**src/rtl/multicycle_controller.sv**
```systemverilog
// Main control FSM for the shared multicycle RV32I datapath (lw, sw, R/I-type ALU, beq, jal).
// Outputs are decoded from state. The exceptions depend on mem_ready, zero or op.
module multicycle_controller (
  input  logic       clk,
  input  logic       rst,
  input  logic [6:0] op,
  input  logic       zero,
  input  logic       mem_ready,
  output logic       mem_req,
  output logic       mem_write,
  output logic       adr_src,
  output logic       ir_write,
  output logic       pc_write,
  output logic       reg_write,
  output logic [1:0] imm_src,
  output logic [1:0] alu_src_a,
  output logic [1:0] alu_src_b,
  output logic [1:0] alu_op,
  output logic [1:0] result_src,
  output logic       illegal_op
);

  localparam logic [6:0] OP_LW  = 7'b0000011;
  localparam logic [6:0] OP_SW  = 7'b0100011;
  localparam logic [6:0] OP_R   = 7'b0110011;
  localparam logic [6:0] OP_I   = 7'b0010011;
  localparam logic [6:0] OP_BEQ = 7'b1100011;
  localparam logic [6:0] OP_JAL = 7'b1101111;

  typedef enum logic [3:0] {
    S_FETCH, S_DECODE, S_MEMADR, S_MEMREAD, S_MEMWB, S_MEMWRITE,
    S_EXECR, S_EXECI, S_ALUWB, S_BEQ, S_JAL
  } state_t;

  state_t r_state;
  state_t w_next;

  always_ff @(posedge clk) begin
    if (rst) r_state <= S_FETCH;
    else     r_state <= w_next;
  end

  always_comb begin
    w_next = r_state;
    case (r_state)
      S_FETCH:    if (mem_ready) w_next = S_DECODE;
      S_DECODE: begin
        case (op)
          OP_LW, OP_SW: w_next = S_MEMADR;
          OP_R:         w_next = S_EXECR;
          OP_I:         w_next = S_EXECI;
          OP_BEQ:       w_next = S_BEQ;
          OP_JAL:       w_next = S_JAL;
          default:      w_next = S_FETCH;  // unsupported opcode: drop it
        endcase
      end
      S_MEMADR:   w_next = (op == OP_SW) ? S_MEMWRITE : S_MEMREAD;
      S_MEMREAD:  if (mem_ready) w_next = S_MEMWB;
      S_MEMWB:    w_next = S_FETCH;
      S_MEMWRITE: if (mem_ready) w_next = S_FETCH;
      S_EXECR:    w_next = S_ALUWB;
      S_EXECI:    w_next = S_ALUWB;
      S_ALUWB:    w_next = S_FETCH;
      S_BEQ:      w_next = S_FETCH;
      S_JAL:      w_next = S_ALUWB;
      default:    w_next = S_FETCH;
    endcase
  end

  logic w_op_legal;
  assign w_op_legal = (op == OP_LW) || (op == OP_SW) || (op == OP_R) ||
                      (op == OP_I)  || (op == OP_BEQ) || (op == OP_JAL);

  always_comb begin
    mem_req    = 1'b0;
    mem_write  = 1'b0;
    adr_src    = 1'b0;
    ir_write   = 1'b0;
    pc_write   = 1'b0;
    reg_write  = 1'b0;
    imm_src    = 2'b00;
    alu_src_a  = 2'b00;
    alu_src_b  = 2'b00;
    alu_op     = 2'b00;
    result_src = 2'b00;
    illegal_op = 1'b0;
    // Reset aborts whatever state is in flight, so nothing is written.
    if (!rst) begin
      case (r_state)
        S_FETCH: begin
          mem_req    = 1'b1;
          alu_src_b  = 2'b10;
          result_src = 2'b10;
          ir_write   = mem_ready;
          pc_write   = mem_ready;
        end
        S_DECODE: begin
          alu_src_a  = 2'b01;
          alu_src_b  = 2'b01;
          imm_src    = (op == OP_JAL) ? 2'b11 : 2'b10;
          illegal_op = !w_op_legal;
        end
        S_MEMADR: begin
          alu_src_a = 2'b10;
          alu_src_b = 2'b01;
          imm_src   = (op == OP_SW) ? 2'b01 : 2'b00;
        end
        S_MEMREAD: begin
          mem_req = 1'b1;
          adr_src = 1'b1;
        end
        S_MEMWB: begin
          result_src = 2'b01;
          reg_write  = 1'b1;
        end
        S_MEMWRITE: begin
          mem_req   = 1'b1;
          mem_write = 1'b1;
          adr_src   = 1'b1;
        end
        S_EXECR: begin
          alu_src_a = 2'b10;
          alu_op    = 2'b10;
        end
        S_EXECI: begin
          alu_src_a = 2'b10;
          alu_src_b = 2'b01;
          alu_op    = 2'b10;
        end
        S_ALUWB: reg_write = 1'b1;
        S_BEQ: begin
          alu_src_a = 2'b10;
          alu_op    = 2'b01;
          pc_write  = zero;
        end
        S_JAL: begin
          alu_src_a = 2'b01;
          alu_src_b = 2'b10;
          pc_write  = 1'b1;
        end
        default: ;
      endcase
    end
  end

endmodule

```
**config.mk**
```make
export PLATFORM = asap7
export DESIGN_NAME = multicycle_controller
export DESIGN_NICKNAME = d
export VERILOG_FILES = /design/src/rtl/multicycle_controller.sv
export SDC_FILE = /design/constraint.sdc
export NUM_CORES = 1
export LEC_CHECK = 0
export BUFFER_PORTS_ARGS = -buffer_cell BUFx4_ASAP7_75t_R
export CAP_MARGIN = 5
export CORE_MARGIN = 1
export CORE_UTILIZATION = 35
export CORNER = BC
export CTS_BUF_LIST = BUFx16f_ASAP7_75t_R
export DETAILED_ROUTE_END_ITERATION = 10
export GPL_TIMING_DRIVEN = 0
export HOLD_SLACK_MARGIN = 12.0
export SLEW_MARGIN = 20
export SYNTH_ARGS = -nofsm -noshare
export SYNTH_HDL_FRONTEND = slang
export SYNTH_SLANG_ARGS = --single-unit
```
**constraint.sdc**
```tcl
# times in ps, capacitances in fF
create_clock -name clk -period 185 [get_ports clk]
set_input_delay 9.25 -clock clk [delete_from_list [all_inputs] [get_ports clk]]
set_output_delay 9.25 -clock clk [all_outputs]
set_load 3 [all_outputs]
```
==> impl_metrics.toml, run 1 <==
[power_and_ir_drop]
combPwrFrac_pct = 64.3
p_switching_mw = 0.2352
pwr_density_cell_nw_per_um2 = 44590
power_leakage_nw = 11.59
ir_worst_vdd_uv = 15860
power_frac_seq_pct = 10.1
sw_frac_of_total_pct = 34.69
p_clk_share_pct = 25.6
intPower_mw = 0.4428

[setup_path]
cp.arrival_ps = 173
required_ps = 176
startpoint_type = "register"
r2r_end = "r_state[2]"
endpoint_kind = "output pin"
max_stage_delay_ps = 41
r2r_cells = 6
crit_fanout = 3
cp_top_family = "simple AND/OR/NAND/NOR gates"
path_cells = "BUFx3, NAND2x2, OR3x1, OR4x1, AOI21x1, BUFx4f"
critPathBufInv = 2
r2r-start = "r_state[0]"
critical_path_class = "reg2out"
r2r_slack_ps = 6
worstSetupPathDepth = 6
cpMaxStageDelayCell = "DFFHQNx1"

[clock_network]
clock_path_buffers = 2
cts_tree = "done"
cts_buffers = 3
cts_root_buf = "BUFx16f"
cts.reportedPaths.clkPinSlew_ps = 5
htree_num_levels = 1
cts_sinks = 4
clk_latency_ps = 26

[place]
portBuffers = 27
gp_congestion = 0.4671
hpwl_um = 194.3

[synthesis]
synth-seq-area-share_pct = 12.36
yosys-top-cells-area = "AND3x1 17%, DFFHQNx1 12%, OA211x2 8.7%"
syn_nets = 106
yosys.area.top_type_share_pct = 16.69
syn_avg_cell_area_um2 = 0.09929
ys_seq_elements = 4
synth_common_cells = "18 x AND3x1, 13 x INVx1, 7 x AND2x2, 7 x OA211x2, 6 x OA21x2"
ys_warn_count = 1
synth_top_area_cell = "AND3x1"
yosysMostFrequentCell = "AND3x1"
syn_inst = 95
async_flop_share_pct = 0
ys_types = 24
syn_area_um2 = 9.433
ys.flop_type = "DFFHQNx1"

[timing]
relSlewSlack_pct = 91.10
worst_pin_slew_ps = 28.48
period_share_pct = 98.36
rsz0062_at_grt = "true"
skew_ps = 0.5319
whs_ps = 21.76
hold_viol_final = 0
setup-violations-final = 0
fmax_ghz = 5.496
maxSlewViolCount = 0
period_needed_ps = 182.0

[die]
initial_utilization_pct = 37.83
rows = 18
coreArea_um2 = 24.93
die_area_um2 = 51.71
dieHeight_um = 7.191
die_w_um = 7.191
ioPinCount = 28

[global_route]
overflow = 0
grt_max_degree = 12
first_global_vias = 912
grt.total_usage_pct = 6.009
grt_first_pass_wirelength_um = 396

[hold_path]
hold_path_class = "in2reg"
whs_endpoint = "r_state[2]"
worst_hold_path.num_cells = 4
min_from = "rst"

[drt]
viasPerCell = 5.759
ant_nets = 0
routed_wl_um = 252
vias = 979
routedWlPerCell_um = 1.482
remaining_drc_errors = 0
drt_iter0_drc = 22
first_pass_iters = 2

[final_layout]
drive_gt1_share_pct = 57.46
fin_util_pct = 60.99
reg_top3 = "r_state: 4 flops"
n_antenna_cell = 0
fill_cells = 148
area_growth_pct = 61.21
largest_reg_flops = 4
top_register = "r_state"
nets = 147

[status]
status = "finished clean"

[flow_run]
drv_cap = 0
-- final cells by class --
class	instances	area [um2]	area share, %
flip-flops and latches	4	1.181	7.766
multi-input cells	72	7.217	47.46
plain buffers	5	0.5395	3.547
inverters	13	0.5832	3.835
well taps	36	1.050	6.903
repair buffers	37	3.674	24.16
clock buffers	3	0.9623	6.328
-- repair_timing --
item,CTS,global route
pin swaps,3,1
resized for setup,4,5
hold endpoints to repair,1,0
setup buffers,4,4
setup endpoints to repair,6,8
hold buffers,2,0
-- stage by stage --
stage / total power [mW] / instances / setup TNS [ps] / worst slack, ps / cell area, um2
global route: 0.6985 / 170 / -1.994 / -1.994 / 15.21
finish: 0.6780 / 170 / 0 / 3.037 / 15.21
detailed placement: 0.4648 / 158 / 0 / 9.431 / 13.24
global placement: 0.4634 / 158 / 0 / 9.718 / 13.24
floorplan: 0.3689 / 95 / 0 / 19.99 / 9.433
CTS: 0.6529 / 166 / -6.026 / -2.593 / 14.70
-- how the worst max path moves through the flow --
stage,to,startpoint
6_report,imm_src[0],r_state[2]
5_1_grt,imm_src[0],r_state[0]
4_1_cts,alu_src_a[0],r_state[1]
3_5_place_dp,r_state[2],r_state[1]
3_3_place_gp,r_state[2],r_state[1]
2_1_floorplan,r_state[2],r_state[0]
-- routing by layer --
| layer | track usage [%] | vias to the layer above | wire length [um] |
|---|---|---|---|
| M3 | 12.05 | 46 | 127 |
| M7 | 0 | - | 0 |
| M4 | 3.361 | 11 | 28 |
| M6 | 0 | 0 | 0 |
| M1 | - | 418 | - |
| M2 | 11.73 | 504 | 87 |
| M5 | 2.178 | 0 | 9 |
-- cell usage in the layout (no fill, tap or decap), types with 2 or more instances in the layout --
| master | count |
|---|---|
| BUFx4 | 26 |
| AND3x1 | 18 |
| INVx1 | 12 |
| BUFx3 | 9 |
| AND2x2 | 7 |
| OA211x2 | 7 |
| OA21x2 | 6 |
| AO21x1 | 5 |
| OR3x1 | 4 |
| OR4x1 | 3 |
| AND4x2 | 3 |
| BUFx6f | 3 |
| BUFx2 | 3 |
| NOR2x1 | 3 |
| OR2x2 | 3 |
| BUFx16f | 3 |
| DFFHQNx1 | 3 |
| AND4x1 | 2 |
| AOI21x1 | 2 |
| XOR2x2 | 2 |
-- power groups by stage --
| stage | Combinational [mW] | Clock, mW | Sequential, mW |
|---|---|---|---|
| 2_1_floorplan | 0.299 | 0 | 0.0700 |
| 3_3_place_gp | 0.392 | 0 | 0.0716 |
| 3_5_place_dp | 0.393 | 0 | 0.0717 |
| 4_1_cts | 0.413 | 0.174 | 0.0662 |
| 5_1_grt | 0.452 | 0.177 | 0.0700 |
| 6_report | 0.436 | 0.173 | 0.0688 |
-- worst reg2reg max path, stage by stage, from the launching register on --
cell and delay [ps]:
DFFHQNx1 42, BUFx6f 19, XOR2x2 22, OR2x2 19, AO21x2 23, OA211x2 30, AOI211x1 11
-- cell families after synthesis --
group	after synthesis	share of synthesized area, %
simple gates	46	44.67
buf+inv	19	11.75
flops	4	12.36
compound gates	24	27.82
xor+xnor	2	3.400
(Power assumes the default switching activity.)
==> run 2, diff against run 1 <==
--- a/config.mk
+++ b/config.mk
@@ -14,6 +14,7 @@
 export DETAILED_ROUTE_END_ITERATION = 10
 export GPL_TIMING_DRIVEN = 0
 export HOLD_SLACK_MARGIN = 12.0
+export REMOVE_ABC_BUFFERS = 1
 export SLEW_MARGIN = 20
 export SYNTH_ARGS = -nofsm -noshare
 export SYNTH_HDL_FRONTEND = slang
==> run 2 against run 1 <==
Net effect:
- the run now ends with negative setup slack unresolved
- die area unchanged
- setup slack worse by 3.6 ps
- via count increased by 4.8%
- non-clock buffer count increased by 1
- register-to-register slack lost 3 ps
- count of clock-buffer cells in the layout unchanged
- clock skew about the same
- total power is 2.9% higher
- fmax is 1.9% lower
- first-iteration DRC count fell by 59%
- utilization increased by 0.41 points
- final cell count grew 0.59%
- critical path type unchanged
- largest cell class unchanged
==> impl_metrics.toml, run 2 (synthesis gave the netlist of run 1 again) <==
[drt]
first_pass_iters = 2
dr_wl_m3_um = 115
ant_nets = 0
wl_m4_um = 21
remaining_drc_errors = 0
viasPerCell = 6.000
m2_length_um = 93
routedWlPerCell_um = 1.421
routed_wl_um = 243
drt_iter0_drc = 9
vias = 1026
highest_layer = "M5"

[setup_path]
path_cells = "BUFx6f, NAND2x2, OR3x1, OR4x1, AOI21x1, BUFx4f"
r2r_slack_ps = 2
startpoint_type = "register"
crit_fanout = 4
critPathBufInv = 2
cp_top_family = "simple AND/OR/NAND/NOR gates"
endpoint_kind = "output pin"
cpMaxStageDelayCell = "DFFHQNx2"
cp.arrival_ps = 176
critical_path_class = "reg2out"
max_stage_delay_ps = 48
required_ps = 176

[die]
ioPinCount = 28
initial_utilization_pct = 37.83
die_area_um2 = 51.71
dieHeight_um = 7.191
rows = 18
coreArea_um2 = 24.93
die_w_um = 7.191

[clock_network]
cts_buffers = 3
clock_path_buffers = 2
cts.reportedPaths.clkPinSlew_ps = 5
cts_sinks = 4
cts_root_buf = "BUFx16f"
cts_tree = "done"
clk_latency_ps = 26
htree_num_levels = 1

[final_layout]
area_growth_pct = 62.29
reg_top3 = "r_state: 4 flops"
final_cell_mix = "25 x BUFx4, 18 x AND3x1, 10 x INVx1, 10 x BUFx3"
multiInputGateArea_um2 = 7.217
largest_reg_flops = 4
ff_latch_area_um2 = 1.225
drive_gt1_share_pct = 61.48
fill_cells = 158
nets = 148
top_register = "r_state"
final_cells = 171
n_antenna_cell = 0
final_common_cell = "BUFx4"

[timing]
relSlewSlack_pct = 81.28
maxSlewViolCount = 0
worst_pin_slew_ps = 59.90
hold_viol_final = 0
skew_ps = 0.5237
whs_ps = 23.46
rsz0062_at_grt = "true"
setup-violations-final = 1
setup_ws_ps = -0.5219
fmax_ghz = 5.390
period_needed_ps = 185.5
period_share_pct = 100.3

[place]
gp_congestion = 0.4668
dpl.cell_count = 152
hpwl_um = 173.4
portBuffers = 27

[hold_path]
hold_path_class = "in2reg"

[flow_run]
drv_cap = 0

[global_route]
grt.total_usage_pct = 5.554
overflow = 0
grt_first_pass_wirelength_um = 369
first_global_vias = 932
grt_max_degree = 13

[power_and_ir_drop]
p_total_mw = 0.6975
power_leakage_nw = 11.66
pwr_density_cell_nw_per_um2 = 45560
ir_worst_vdd_uv = 17410

[status]
violations = "negative setup slack"
status = "finished with violations"
## run 2: cell types whose count changed in the layout (fill, tap and decap cells not counted)
cell / previous run / this run
BUFx2: 3 / 4
BUFx3: 9 / 10
BUFx4: 26 / 25
BUFx4f: 1 / 2
BUFx6f: 3 / 2
DFFHQNx1: 3 / 0
DFFHQNx2: 1 / 4
INVx1: 12 / 10
INVx2: 1 / 3
## run 2: power breakdown
part	internal, mW	total, mW	switching (mW)
sequential	0.0575	0.0820	0.0245
clock	0.147	0.173	0.0257
combinational	0.252	0.443	0.191
total	0.456	0.697	0.241
## run 2: worst register-to-register path, delay by kind of cell, from the launching register on
family	cells	stage delay, ps
XOR/XNOR	1	22
AO/OA/AOI/OAI	3	61
buffers and inverters	1	20
AND/OR/NAND/NOR	1	19
flip-flops	1	49
## run 2: layer usage
layer | GRT usage (%) | up-vias
M3 | 10.74 | 52
M2 | 11.67 | 539
M4 | 1.475 | 15
M7 | 0 | -
M1 | - | 420
M5 | 3.266 | 0
M6 | 0 | 0
## run 2: what timing repair did
| item | 4_1_cts | 5_1_grt |
|---|---|---|
| setup endpoints to repair | 17 | 7 |
| gates resized for setup | 8 | 5 |
| gates cloned | 0 | 1 |
| pin swaps | 3 | 6 |
| endpoints found under the hold margin | 1 | 0 |
| setup buffers | 9 | 4 |
| hold buffers | 2 | 0 |
## run 2: area by class of cell
cell class	instances	share of cell area (%)
clock buffers	3	6.286
inverters	13	4.000
multi-input cells	72	47.14
flip-flops and latches	4	8.000
well taps	36	6.857
repair buffers	43	27.71
## run 2: through the flow
| stage | utilization, % | setup slack, ps | TNS [ps] | area, um2 |
|---|---|---|---|---|
| CTS | 59.06 | 0.9971 | 0 | 14.73 |
| floorplan | - | -11.58 | -11.58 | 8.894 |
| global route | 61.40 | -2.475 | -4.488 | 15.31 |
| finish | 61.40 | -0.5219 | -0.5219 | 15.31 |
| detailed placement | 50.94 | -26.64 | -67.06 | 12.70 |
| global placement | 50.94 | -26.71 | -68.16 | 12.70 |
## run 2: path summary, 6_finish.rpt
| kind | startpoint | to | cells after the start |
|---|---|---|---|
| min | rst | r_state[2] | 4 |
| max reg2reg | r_state[0] | r_state[2] | 6 |
| max | r_state[0] | imm_src[0] | 6 |
| min reg2reg | r_state[2] | r_state[2] | 2 |
==> run 3, diff against run 2 <==
--- a/config.mk
+++ b/config.mk
@@ -6,8 +6,7 @@
 export NUM_CORES = 1
 export LEC_CHECK = 0
 export BUFFER_PORTS_ARGS = -buffer_cell BUFx4_ASAP7_75t_R
-export CAP_MARGIN = 5
-export CORE_MARGIN = 1
+export CORE_MARGIN = 0.75
 export CORE_UTILIZATION = 35
 export CORNER = BC
 export CTS_BUF_LIST = BUFx16f_ASAP7_75t_R
==> constraint.sdc (replaced) <==
# times in ps, capacitances in fF
create_clock -name clk -period 195 [get_ports clk]
set_input_delay 9.75 -clock clk [delete_from_list [all_inputs] [get_ports clk]]
set_output_delay 9.75 -clock clk [all_outputs]
set_load 3 [all_outputs]
==> run 3 against run 2 <==
Net effect:
- the run now ends clean
- die area shrank 13%
- sequential power shrank 0.7%
- utilization shrank 5.8 points
- register-to-register slack gained 8 ps
- hold slack lost 0.93 ps
- critical endpoint unchanged
- largest cell class unchanged
- largest power group unchanged
==> impl_metrics.toml, run 3 (synthesis gave the netlist of run 1 again) <==
[place]
portBuffers = 27
place_ws_ps = -16.33
dpl.cell_count = 154
hpwl_um = 165
gp_congestion = 0.4768

[setup_path]
cp_top_family = "simple AND/OR/NAND/NOR gates"
cp.arrival_ps = 180
critical_path_class = "reg2out"
r2r_cells = 5
crit_fanout = 11
r2r-start = "r_state[2]"
worstSetupPathDepth = 5
critPathBufInv = 2
r2r_slack_ps = 11
max_stage_delay_ps = 54
cpMaxStageDelayCell = "DFFHQNx2"
required_ps = 185
startpoint_type = "register"
endpoint_kind = "output pin"
path_cells = "INVx4, OR3x1, OR4x1, AOI21x1, BUFx4f"
crit_path_start = "r_state[3]"

[final_layout]
final_common_cell = "BUFx4"
final_cell_mix = "26 x BUFx4, 18 x AND3x1, 11 x INVx1, 9 x BUFx3"
area_growth_pct = 56.73
reg_top3 = "r_state: 4 flops"
fill_cells = 180
final_cells = 168
ff_latch_area_um2 = 1.225
drive_gt1_share_pct = 58.46
n_antenna_cell = 0
top_register = "r_state"
largest_reg_flops = 4
nets = 143
multiInputGateArea_um2 = 7.159

[global_route]
grt_max_degree = 16
first_global_vias = 920
m4_usage_pct = 2.155
grt_first_pass_wirelength_um = 371
overflow = 0
grt.total_usage_pct = 6.403
m3_usage_pct = 13.02
grt_util_m2_pct = 13.63
top_usage_layer = "M2"

[clock_network]
cts_root_buf = "BUFx16f"
clock_path_buffers = 2
clk_latency_ps = 26
cts_tree = "done"
cts_sinks = 4
cts.reportedPaths.clkPinSlew_ps = 5
htree_num_levels = 1
cts_buffers = 3

[power_and_ir_drop]
power_leakage_nw = 10.95
ir_worst_vdd_uv = 15430
pwr_density_cell_nw_per_um2 = 42120
p_total_mw = 0.6228

[drt]
remaining_drc_errors = 0
ant_nets = 0
first_pass_iters = 2
drt_iter0_drc = 26
viasPerCell = 5.774
routed_wl_um = 215
vias = 970
routedWlPerCell_um = 1.280

[timing]
worst_pin_slew_ps = 57.15
rsz0062_at_grt = "true"
setup_ws_ps = 5.239
skew_ps = 1.002
setup-violations-final = 0
maxSlewViolCount = 0
period_needed_ps = 189.8
period_share_pct = 97.31
relSlewSlack_pct = 82.14
fmax_ghz = 5.270
whs_ps = 22.54
setup_tns_ps = 0
hold_viol_final = 0

[die]
coreArea_um2 = 26.59
die_area_um2 = 44.77
dieHeight_um = 6.691
die_w_um = 6.691
rows = 19
ioPinCount = 28
initial_utilization_pct = 35.47

[status]
status = "finished clean"

[hold_path]
hold_path_class = "in2reg"
min_from = "rst"
worst_hold_path.num_cells = 4

[flow_run]
drv_cap = 0
==> run 3: power breakdown <==
part,total [mW],switching (mW),internal (mW)
Combinational,0.377,0.162,0.215
Sequential,0.0814,0.0267,0.0547
Clock,0.164,0.0250,0.139
Total,0.623,0.214,0.409
==> run 3: what timing repair did <==
item | in CTS | in global routing
pin swaps | 2 | 0
endpoints found under the setup margin | 12 | 3
resized for setup | 8 | 1
hold endpoints to repair | 1 | 0
hold buffers | 2 | 0
cloned | 0 | 0
setup buffers | 2 | 7
==> run 3: cell type report <==
class | count | area share (%)
Tap cell | 38 | 7.495
Multi-Input combinational cell | 72 | 48.42
Inverter | 13 | 4.241
Clock buffer | 3 | 6.509
Sequential cell | 4 | 8.284
Timing Repair Buffer | 38 | 25.05
==> run 3: path summary, 6_finish.rpt <==
kind | end
setup / recovery | imm_src[0]
setup reg to reg | r_state[2]
hold / removal | r_state[2]
hold reg to reg | r_state[2]
==> run 3: worst min-delay path, stage by stage <==
cell      delay, ps
BUFx2            10
BUFx4            18
BUFx2            13
AOI211x1          6
==> run 3: metrics by stage <==
step	instance area [um2]	utilization (%)
CTS	14.16	53.23
floorplan	8.894	-
detailed placement	12.76	47.97
global placement	12.76	47.97
global route	14.78	55.59
finish	14.78	55.59
==> run 3: layer usage <==
metal	routed length [um]	part of all wire, %
M2	85	40
M3	103	48
M4	19	8.8
M5	7	3.3
M6	0	0
M7	0	0
